==> config.mk <==
export PLATFORM = ihp-sg13g2
export DESIGN_NAME = signed_divider_seq
export DESIGN_NICKNAME = d
export VERILOG_FILES = /design/src/rtl/signed_divider_seq.sv
export SDC_FILE = /design/constraint.sdc
export NUM_CORES = 1
export LEC_CHECK = 0
export BUFFER_PORTS_ARGS = -buffer_cell sg13g2_buf_4
export CELL_PAD_IN_SITES_DETAIL_PLACEMENT = 0
export CELL_PAD_IN_SITES_GLOBAL_PLACEMENT = 1
export CORE_MARGIN = 24
export CORE_UTILIZATION = 50
export CTS_CLUSTER_DIAMETER = 100
export DETAILED_ROUTE_END_ITERATION = 10
export PLACE_DENSITY = 0.84
export SYNTH_ARGS = -nofsm -noshare
export SYNTH_HDL_FRONTEND = slang
export SYNTH_SLANG_ARGS = --single-unit
==> constraint.sdc <==
create_clock -name clk -period 3.6 [get_ports clk]
set_clock_uncertainty 0.2 [all_clocks]
set_input_delay 1.08 -clock clk [delete_from_list [all_inputs] [get_ports clk]]
set_output_delay 1.08 -clock clk [all_outputs]
set_load 0.005 [all_outputs]
==> src/rtl/signed_divider_seq.sv <==
// -----------------------------------------------------------------------------
// signed_divider_seq
// Sequential 8-bit signed divider using restoring division on magnitudes.
// A request is accepted in IDLE. Eight DIVIDE iterations follow, one per clock,
// and SIGN then applies the signs and presents the result. Dividing by zero
// skips DIVIDE and completes on the next edge with result = {a, 8'hFF}.
//
// Ports
//   clk          in   1   rising-edge clock
//   rst_n        in   1   asynchronous active-low reset
//   start        in   1   request; sampled only in IDLE
//   a            in   8   signed dividend
//   b            in   8   signed divisor
//   busy         out  1   high while a division is in progress
//   done         out  1   one-cycle pulse when result is valid
//   div_by_zero  out  1   registered with result; completed request had b == 0
//   result       out  16  {remainder[7:0], quotient[7:0]}, signed; held
// -----------------------------------------------------------------------------
module signed_divider_seq (
  input  logic        clk,
  input  logic        rst_n,
  input  logic        start,
  input  logic [7:0]  a,
  input  logic [7:0]  b,
  output logic        busy,
  output logic        done,
  output logic        div_by_zero,
  output logic [15:0] result
);

  typedef enum logic [1:0] {IDLE, DIVIDE, SIGN} state_t;

  state_t      state, state_next;

  logic [7:0]  dvd;       // dividend magnitude; quotient bits shift in at the LSB
  logic [7:0]  dvs;       // divisor magnitude
  logic [8:0]  rem;       // partial remainder
  logic [2:0]  cnt;       // iteration index 0..7
  logic        sq;        // quotient sign
  logic        sr;        // remainder sign (sign of dividend)
  logic        zero;      // divisor was zero

  logic        load;
  logic        step;
  logic        finish;

  logic [7:0]  abs_a, abs_b;
  logic [8:0]  shifted;
  logic [9:0]  trial;
  logic [7:0]  q_out, r_mag, r_out;

  // ---------------------------------------------------------------------------
  // FSM: state register
  // ---------------------------------------------------------------------------
  always_ff @(posedge clk or negedge rst_n) begin
    if (!rst_n) state <= IDLE;
    // NOTE: sequential state is always updated with non-blocking assignments so
    // every register samples pre-edge values regardless of block ordering.
    else        state <= state_next;
  end

  // ---------------------------------------------------------------------------
  // FSM: next-state logic
  // ---------------------------------------------------------------------------
  always_comb begin
    // NOTE: default assignment first so no path leaves state_next unassigned,
    // which would otherwise infer a latch.
    state_next = state;
    unique case (state)
      IDLE:    if (start) state_next = (b == 8'h00) ? SIGN : DIVIDE;
      DIVIDE:  if (cnt == 3'd7) state_next = SIGN;
      SIGN:    state_next = IDLE;
      default: state_next = IDLE;
    endcase
  end

  // ---------------------------------------------------------------------------
  // FSM: outputs and datapath controls
  // ---------------------------------------------------------------------------
  always_comb begin
    load   = (state == IDLE) && start;
    step   = (state == DIVIDE);
    finish = (state == SIGN);
    busy   = (state != IDLE);
  end

  // ---------------------------------------------------------------------------
  // Datapath combinational helpers
  // ---------------------------------------------------------------------------
  always_comb begin
    // 0x80 maps to 128, which still fits in an 8-bit unsigned magnitude.
    abs_a   = a[7] ? (~a + 8'd1) : a;
    abs_b   = b[7] ? (~b + 8'd1) : b;
    // Shift in the next dividend bit, then trial-subtract the divisor. The
    // extra top bit of trial acts as the borrow / negative flag.
    shifted = {rem[7:0], dvd[7]};
    trial   = {1'b0, shifted} - {2'b00, dvs};
    // For a zero divisor the dividend magnitude never shifted, so it serves as
    // the remainder and the sign fix-up reproduces the original a.
    q_out   = zero ? 8'hFF : (sq ? (~dvd + 8'd1) : dvd);
    r_mag   = zero ? dvd : rem[7:0];
    r_out   = sr ? (~r_mag + 8'd1) : r_mag;
  end

  // ---------------------------------------------------------------------------
  // Datapath registers
  // ---------------------------------------------------------------------------
  always_ff @(posedge clk or negedge rst_n) begin
    // NOTE: every register here is a plain flop (no memory array), so all of
    // them are cleared by reset to give a fully defined post-reset state.
    if (!rst_n) begin
      dvd         <= 8'h00;
      dvs         <= 8'h00;
      rem         <= 9'h000;
      cnt         <= 3'd0;
      sq          <= 1'b0;
      sr          <= 1'b0;
      zero        <= 1'b0;
      done        <= 1'b0;
      div_by_zero <= 1'b0;
      result      <= 16'h0000;
    end else begin
      done <= finish;
      if (load) begin
        dvd  <= abs_a;
        dvs  <= abs_b;
        rem  <= 9'h000;
        cnt  <= 3'd0;
        sq   <= a[7] ^ b[7];
        sr   <= a[7];
        zero <= (b == 8'h00);
      end else if (step) begin
        cnt <= cnt + 3'd1;
        if (!trial[9]) begin
          rem <= trial[8:0];
          dvd <= {dvd[6:0], 1'b1};
        end else begin
          rem <= shifted;
          dvd <= {dvd[6:0], 1'b0};
        end
      end
      if (finish) begin
        result      <= {r_out, q_out};
        div_by_zero <= zero;
      end
    end
  end

endmodule
==> out/results.txt, run 1 <==
Gpl congestion - 0.507
Area growth, synth to finish - 13.0%
Clock Tree Buf Depth - 2
Clk slew on worst S/H paths - 0.05 ns
Critical Path RT - 3.50 ns
Share of cells above drive strength 1 - 11.1%
Placed Instances - 435
Unique masters post-synth - 30
Pwr Density - 397 nW/um^2
Cell count after synthesis - 389
Final HPWL DP - 8640 um
Critical path type - in -> reg
Syn Nets - 408
Placed cell areas - 6360 um^2
DRC viols - 0
Starting Density - 52.9%
# setup viols final - 0
Total core area - 10,900 um^2
Worst-path cell chain - buf_4, nor4_1, nor2b_1, nor2b_1, nor2b_1, nor2b_1, nand2_1, o21ai_1
Peak Freq - 462 MHz
Slowest-stage cell, CP - nor4_1
Mapped cell area - 5780 um^2
Dpl ws - 1.19 ns
Sequential share of the synthesized area - 42.4%
Via count of the first global-routing pass - 2,932
Clock root buffer - buf_4
Die X-Extent - 155 um
Final Max Slew Viols - 0
Total Wirelength - 10,700 um
Max-cap violations - 0
Worst skew pair latency - 0.23 ns
Ports - 38
Min Tclk post-route - 2.17 ns
TritonCTS Buffers - 9
Fin nets - 465
IO Port Bufs - 37
Cell Rows - 27
GRT Total Usage - 6.28%
Pleak - 304 nW
# hold bufs at CTS - 0
DR pass1 iterations - 4
Final Non-Filler Cells - 450
Tap Cells - 0
CP peak stage delay - 0.20 ns
Hold WC Path Type - reg -> reg
# clock sinks - 50
Worst vdd ir - 0.00449 V
Hold WS - 0.0855 ns
Final Hold Viols - 0
First-pass GRT wire length - 17,800 um
Routed WL per cell - 23.7 um
Average size of a mapped cell - 14.9 um^2
#FFs+latches synth - 50
Post-CTS Repair Setup Buffers - 0
ANT cells - 0
Number of synthesis warnings - 1
Crit Path Max Fanout - 5
Avg Vias per Cell - 6.35
Top Family by Delay on Critical Path - simple AND/OR/NAND/NOR gates
Initial DRC count - 185
Die Ht - 155 um
CTS tree - built
Antenna-violating nets left - 0
Final period util - 60.2%
Worst relative slew slack - 83.8%
Most frequent cell on the critical path - nor2b_1
Worst-margin pin slew - 0.406 ns
Post-layout worst setup margin - 1.43 ns
Total number of vias - 2,857
Initial antenna violation count - 0
Critical Path End Type - register
Pins over their fanout limit - 0
Total global routing overflow - 0
Buf+Inv Stages, Crit Path - 1
RSZ-0062 raised after global routing - false
Crit path DAT - 2.07 ns
Post-cts sizing count - 0
CTS H-tree depth - 3
Fin area - 6530 um^2
Pin count of the biggest net entering global routing - 9
Setup TNS - 0 ns
Status - finished clean
Die ar. - 24,200 um^2
Type of origin of the critical path - input pin
[cell usage after synthesis, drive strengths merged]
cell type	instances	area [um^2]
a21o	3	38.1
a21oi	16	151
a221oi	7	102
a22oi	14	152
and2	15	136
and3	6	76.2
and4	4	58.1
buf	19	154
dfrbpq	50	2450
inv	23	125
mux2	10	181
nand2	45	327
nand2b	12	120
nand3	16	145
nand3b	3	38.1
nand4	6	65.3
nor2	20	145
nor2b	15	136
nor3	9	81.6
nor4	6	76.2
o21ai	49	445
or2	3	27.2
or3	2	25.4
or4	4	58.1
xnor2	18	261
xor2	14	203
[worst paths after layout]
kind	from	end	slack, ns	cells past startpoint
worst min-delay path	result[10]$_DFFE_PN0P_	result[10]$_DFFE_PN0P_	0.09	2
worst min register to register	result[10]$_DFFE_PN0P_	result[10]$_DFFE_PN0P_	0.09	2
max in group asynchronous	rst_n	result[6]$_DFFE_PN0P_	1.59	4
worst max register to register	dvd[7]$_DFFE_PN0P_	rem[6]$_DFFE_PN0P_	1.64	7
worst max-delay path	b[0]	zero$_DFFE_PN0P_	1.43	8
min in group asynchronous	rst_n	rem[4]$_DFFE_PN0P_	0.85	1
[where the power goes]
part | switching [mW] | total, mW | internal [mW]
registers | 0.170 | 1.26 | 1.09
logic | 0.592 | 1.11 | 0.519
clock network | 0.120 | 0.218 | 0.0972
total | 0.882 | 2.59 | 1.71
[area by class of cell]
type,count,area (um^2)
Clock buffer,9,131
Clock inverter,6,32.7
Fill cell,621,4400
Inverter,23,125
Multi-Input combinational cell,297,3050
Sequential cell,50,2450
Timing Repair Buffer,65,740
[state kept, by name, summed over array words and instances (netlist names)]
name         count
rem              8
result          16
sq               1
done             1
cnt              3
dvs              8
state            2
zero             1
sr               1
dvd              8
div_by_zero      1
[layout by cell type (no fill, tap or decap)]
cell	Yosys	final
dfrbpq_1	50	50
and3_1	6	6
or2_1	3	3
a22oi_1	14	14
a21oi_2	1	1
nand2_1	45	45
a21oi_1	15	15
o21ai_1	49	49
nand2b_2	2	2
nor2_1	20	20
nand2b_1	10	10
and4_1	4	4
buf_1	18	28
nand3_1	16	16
nor3_1	9	9
and2_1	15	15
mux2_1	10	10
buf_4	0	46
a221oi_1	7	7
nor4_1	5	5
xor2_1	14	14
nor2b_1	15	15
or3_1	2	2
xnor2_1	18	18
inv_1	23	29
nand4_1	6	6
a21o_1	3	3
nor4_2	1	1
or4_1	4	4
nand3b_1	3	3
[per-layer routing]
metal   global-route usage [%]  share of wire [%]  vias up  wire (um)
Metal3                    10.8                 47       49       5030
Metal5                       0               0.17        -         18
Metal2                    14.8                 51     1294       5380
Metal4                       0                2.1        2        226
Metal1                       -                  -     1512          -
[worst min-delay path, cell delays in order (launching register included)]
cell      delay [ns]
dfrbpq_1        0.18
nand2_1         0.03
o21ai_1         0.04
[metrics by stage]
stage	utilization, %	total power, mW
after CTS	59.7	2.59
after detailed placement	58.2	2.38
after global placement	58.2	2.36
after floorplan	-	2.05
final	59.7	2.59
after global routing	59.7	2.78
[logic make-up (layout without fill, tap and decap cells)]
| family | count (synthesis) | count (layout) | share of synthesized area, % |
|---|---|---|---|
| AO/OA/AOI/OAI | 89 | 89 | 15.4 |
| XOR/XNOR | 32 | 32 | 8.04 |
| buffers and inverters | 42 | 103 | 4.84 |
| flip-flops | 50 | 50 | 42.4 |
| multiplexers | 10 | 10 | 3.14 |
| AND/OR/NAND/NOR | 166 | 166 | 26.2 |
Note: power is estimated with default switching activity, not from simulation.
==> inputs of run 2 (changes only) <==
Settings changed: CORE_UTILIZATION 50 to 42, PLACE_DENSITY 0.84 to 0.75.
Clock period 3.6 ns to 1.87 ns, I/O delays scaled along.
==> out/results.txt, run 2 (same netlist as run 1, synthesis figures left out) <==
Status - finished clean
Final Non-Filler Cells - 473
Worst relative slew slack - 89.1%
Antenna-violating nets left - 0
Starting Density - 43.5%
Avg Vias per Cell - 6.27
Critical Path End Type - register
Clock Tree Buf Depth - 2
Post-layout worst setup margin - 0.101 ns
Sw frac - 34.4%
Worst-path cell chain - nand2b_2, a221oi_1, a21oi_2, a221oi_1, buf_1, nor4_2, buf_2, o21ai_1, nand4_1
Buf+Inv Stages, Crit Path - 2
Post-layout power - 5.13 mW
CTS tree - built
Metal2 Wirelength - 5740 um
Final period util - 94.6%
Pwr Density - 764 nW/um^2
Initial DRC count - 221
Crit path DAT - 1.67 ns
# clock sinks - 50
Type of origin of the critical path - register
Final Hold Viols - 0
Metal3 WL - 5360 um
# hold bufs at CTS - 0
Most frequent cell on the critical path - a221oi_1
Fin nets - 488
Slowest-stage cell, CP - a221oi_1
Ports - 38
Hold WS - 0.0874 ns
Die ar. - 27,300 um^2
# setup viols final - 0
Via count of the first global-routing pass - 3,001
Gpl congestion - 0.469
DRC viols - 0
ANT cells - 0
Pin count of the biggest net entering global routing - 9
Placed Instances - 456
Hold WC Path Type - reg -> reg
Routed WL per cell - 24.3 um
Critical path type - reg -> reg
Total number of vias - 2,966
Pleak - 440 nW
First-pass GRT wire length - 18,500 um
WL Metal4 - 408 um
Peak Freq - 565 MHz
Tap Cells - 0
Switching Power - 1.76 mW
Die Ht - 165 um
DR pass1 iterations - 4
Final Max Slew Viols - 0
Initial antenna violation count - 0
Max FFs per register - 16
Internal power - 3.36 mW
Power share of the combinational group - 45.0%
Clock root buffer - buf_4
Critical Path RT - 1.77 ns
Final HPWL DP - 9290 um
Share of cells above drive strength 1 - 11.4%
Top Family by Delay on Critical Path - compound AO/OA/AOI/OAI gates
Total core area - 13,300 um^2
Reg power frac - 46.5%
Clk pwr share - 8.5%
Most common cell after layout, fill and taps aside - dfrbpq_1
Post-CTS Repair Setup Buffers - 0
Worst-margin pin slew - 0.274 ns
Most frequent cells in the layout - dfrbpq_1 (50), o21ai_1 (49), buf_4 (48), buf_1 (47), nand2_1 (45)
Min Tclk post-route - 1.77 ns
Total Wirelength - 11,500 um
CP peak stage delay - 0.22 ns
Clk slew on worst S/H paths - 0.05 ns
Total global routing overflow - 0
IO Port Bufs - 37
CTS H-tree depth - 3
Crit Path Max Fanout - 6
Die X-Extent - 165 um
Max-cap violations - 0
Worst skew pair latency - 0.24 ns
Worst vdd ir - 0.0130 V
Cell Rows - 30
Pins over their fanout limit - 0
Post-cts sizing count - 0
TritonCTS Buffers - 9
Dpl ws - -0.0425 ns
GRT Total Usage - 5.91%
Area growth, synth to finish - 16.2%
Top reg by flops - result
==> run 2: area by class of cell <==
type / count / area [um^2]
fill: 802 / 6570
multi-input combinational: 297 / 3050
sequential: 50 / 2450
timing repair buffer: 88 / 925
clock buffer: 9 / 131
inverter: 23 / 125
clock inverter: 6 / 32.7
==> run 2: per-layer routing <==
metal,GRT usage (%),part of all wire [%],vias up
Metal1,-,-,1557
Metal2,14.3,50,1337
Metal3,9.60,47,72
Metal4,0.286,3.5,0
Metal5,0,0,-
==> run 2: worst min-delay path, cell delays in order, from the launching register on <==
cell and delay [ns]:
dfrbpq_1 0.19, nand2_1 0.04, o21ai_1 0.04
==> run 2: final timing paths <==
kind                       cells after the start                    from                     end  slack, ns
setup / recovery                               9      dvd[7]$_DFFE_PN0P_      rem[4]$_DFFE_PN0P_       0.10
hold / removal                                 2  result[13]$_DFFE_PN0P_  result[13]$_DFFE_PN0P_       0.09
setup reg to reg                               9      dvd[7]$_DFFE_PN0P_      rem[4]$_DFFE_PN0P_       0.10
hold reg to reg                                2  result[13]$_DFFE_PN0P_  result[13]$_DFFE_PN0P_       0.09
max in group asynchronous                      3                   rst_n  result[12]$_DFFE_PN0P_       0.76
min in group asynchronous                      1                   rst_n      dvd[0]$_DFFE_PN0P_       0.32
==> run 2: power groups by stage <==
| stage | logic (mW) | clock network (mW) | registers [mW] |
|---|---|---|---|
| after CTS | 2.28 | 0.451 | 2.39 |
| after floorplan | 1.62 | 0 | 2.33 |
| after global placement | 2.22 | 0 | 2.40 |
| final | 2.30 | 0.438 | 2.39 |
| after global routing | 2.56 | 0.495 | 2.43 |
| after detailed placement | 2.26 | 0 | 2.41 |
==> run 2: per-stage QoR <==
stage          util (%)  TNS, ns  cell area [um^2]
2_1_floorplan         -        0              5780
3_3_place_gp       49.2        0              6530
3_5_place_dp       49.2  -0.0823              6530
4_1_cts            50.4        0              6700
5_1_grt            50.5  -0.0238              6710
6_report           50.5        0              6710
==> inputs of run 3 (changes only) <==
Settings changed: RECOVER_POWER set to 100.
==> out/results.txt, run 3 (same netlist as run 1, synthesis figures left out) <==
Max FFs per register - 16
Top reg by flops - result
Peak Freq - 565 MHz
Post-layout power - 5.09 mW
Area of the multi-input gates - 3050 um^2
Crit Path Max Fanout - 6
Top Family by Delay on Critical Path - compound AO/OA/AOI/OAI gates
Avg Vias per Cell - 6.25
Clk slew on worst S/H paths - 0.05 ns
Via count of the first global-routing pass - 3,001
Type of origin of the critical path - register
Fin nets - 488
DR pass1 iterations - 4
CP peak stage delay - 0.22 ns
Power share of the combinational group - 44.8%
Max-cap violations - 0
Hold WS - 0.0794 ns
ANT cells - 0
# setup viols final - 0
Antenna-violating nets left - 0
Die Ht - 165 um
Initial DRC count - 225
Reg power frac - 46.6%
Metal3 WL - 5320 um
Most common cell after layout, fill and taps aside - buf_1
Critical Path RT - 1.77 ns
Dpl ws - -0.0425 ns
Status - finished clean
Gpl congestion - 0.469
Starting Density - 43.5%
Switching Power - 1.76 mW
Total core area - 13,300 um^2
GRT Total Usage - 5.91%
IO Port Bufs - 37
Clock Tree Buf Depth - 2
Internal power - 3.34 mW
Pin count of the biggest net entering global routing - 9
Initial antenna violation count - 0
# hold bufs at CTS - 0
Register area - 2450 um^2
Most frequent cell on the critical path - a221oi_1
Share of cells above drive strength 1 - 6.34%
Reg2Reg Launch Point - dvd[7]$_DFFE_PN0P_
Crit path depth - 9
Total Wirelength - 11,500 um
Area growth, synth to finish - 15.7%
Die X-Extent - 165 um
Clk pwr share - 8.6%
Post-layout worst setup margin - 0.0991 ns
Critical Path End Type - register
Die ar. - 27,300 um^2
CTS tree - built
Post-cts sizing count - 0
Worst-path cell chain - nand2b_2, a221oi_1, a21oi_2, a221oi_1, buf_1, nor4_2, buf_2, o21ai_1, nand4_1
Fill cells - 804
Metal2 Wirelength - 5850 um
Pins over their fanout limit - 0
Final Max Slew Viols - 0
Final period util - 94.7%
Reg2reg path depth - 9
CTS H-tree depth - 3
Slowest-stage cell, CP - a221oi_1
# clock sinks - 50
Ports - 38
Pwr Density - 762 nW/um^2
Final Hold Viols - 0
Min Tclk post-route - 1.77 ns
Clock root buffer - buf_4
Critical path type - reg -> reg
DRC viols - 0
Critical Path Source - dvd[7]$_DFFE_PN0P_
Fin area - 6680 um^2
Worst relative slew slack - 89.1%
Pleak - 438 nW
Worst-margin pin slew - 0.274 ns
Worst vdd ir - 0.0133 V
TritonCTS Buffers - 9
Worst skew pair latency - 0.24 ns
Total number of vias - 2,957
Hold path depth - 2
Tap Cells - 0
Sw frac - 34.5%
Cell Rows - 30
WL Metal4 - 346 um
HP Start - result[13]$_DFFE_PN0P_
Routed WL per cell - 24.4 um
Most frequent cells in the layout - buf_1 (51), dfrbpq_1 (50), o21ai_1 (49), nand2_1 (45), inv_1 (29)
Hold WC Path Type - reg -> reg
Placed cell areas - 6530 um^2
Buf+Inv Stages, Crit Path - 2
Crit path DAT - 1.67 ns
Total global routing overflow - 0
Final HPWL DP - 9290 um
First-pass GRT wire length - 18,500 um
## run 3: changes by cell type in the layout (fill, tap and decap cells not counted), sizes merged
| cell | delta |
|---|---|
| buf | -20 |
| dlygate4sd2 | +20 |
## run 3: what timing repair did
| item | in CTS | in global routing |
|---|---|---|
| endpoints found under the setup margin | 0 | 2 |
| setup buffers | 0 | 2 |
| endpoints found under the hold margin | 0 | 0 |
## run 3: per-layer routing
metal	up-vias	GRT usage, %	share of wire [%]
Metal1	1554	-	-
Metal2	1335	14.3	51
Metal3	68	9.60	46
Metal4	0	0.286	3.0
Metal5	-	0	0
## run 3: metrics by stage
step / utilization [%] / setup TNS [ns] / cells
after floorplan: - / 0 / 389
after global placement: 49.2 / 0 / 456
after detailed placement: 49.2 / -0.0823 / 456
after CTS: 50.4 / 0 / 471
after global routing: 50.3 / -0.0238 / 473
final: 50.3 / 0 / 473
## run 3: area by class of cell
type	count	area share, %
Multi-Input combinational cell	297	45.6
Clock buffer	9	1.95
Sequential cell	50	36.7
Clock inverter	6	0.489
Inverter	23	1.87
Timing Repair Buffer	88	13.4
## run 3: power groups by stage
stage / Sequential, mW / Combinational (mW) / Clock, mW
detailed placement: 2.41 / 2.26 / 0
finish: 2.37 / 2.28 / 0.437
CTS: 2.39 / 2.28 / 0.451
floorplan: 2.33 / 1.62 / 0
global placement: 2.40 / 2.22 / 0
global route: 2.42 / 2.52 / 0.495
## run 3: worst paths after layout
| kind | slack [ns] | end |
|---|---|---|
| setup / recovery | 0.1 | rem[4]$_DFFE_PN0P_ |
| hold / removal | 0.08 | result[13]$_DFFE_PN0P_ |
| hold reg to reg | 0.08 | result[13]$_DFFE_PN0P_ |
| setup reg to reg | 0.1 | rem[4]$_DFFE_PN0P_ |
| max in group asynchronous | 0.60 | dvs[3]$_DFFE_PN0P_ |
| min in group asynchronous | 0.38 | dvd[0]$_DFFE_PN0P_ |
## run 3: worst register-to-register path: cells and delay by family, from the launching register on
kind                   cells  stage delay, ns
AOI/OAI and AO/OA          4            0.65
buffers and inverters      2            0.25
DFF                        1            0.21
and+or+nand+nor            3            0.33
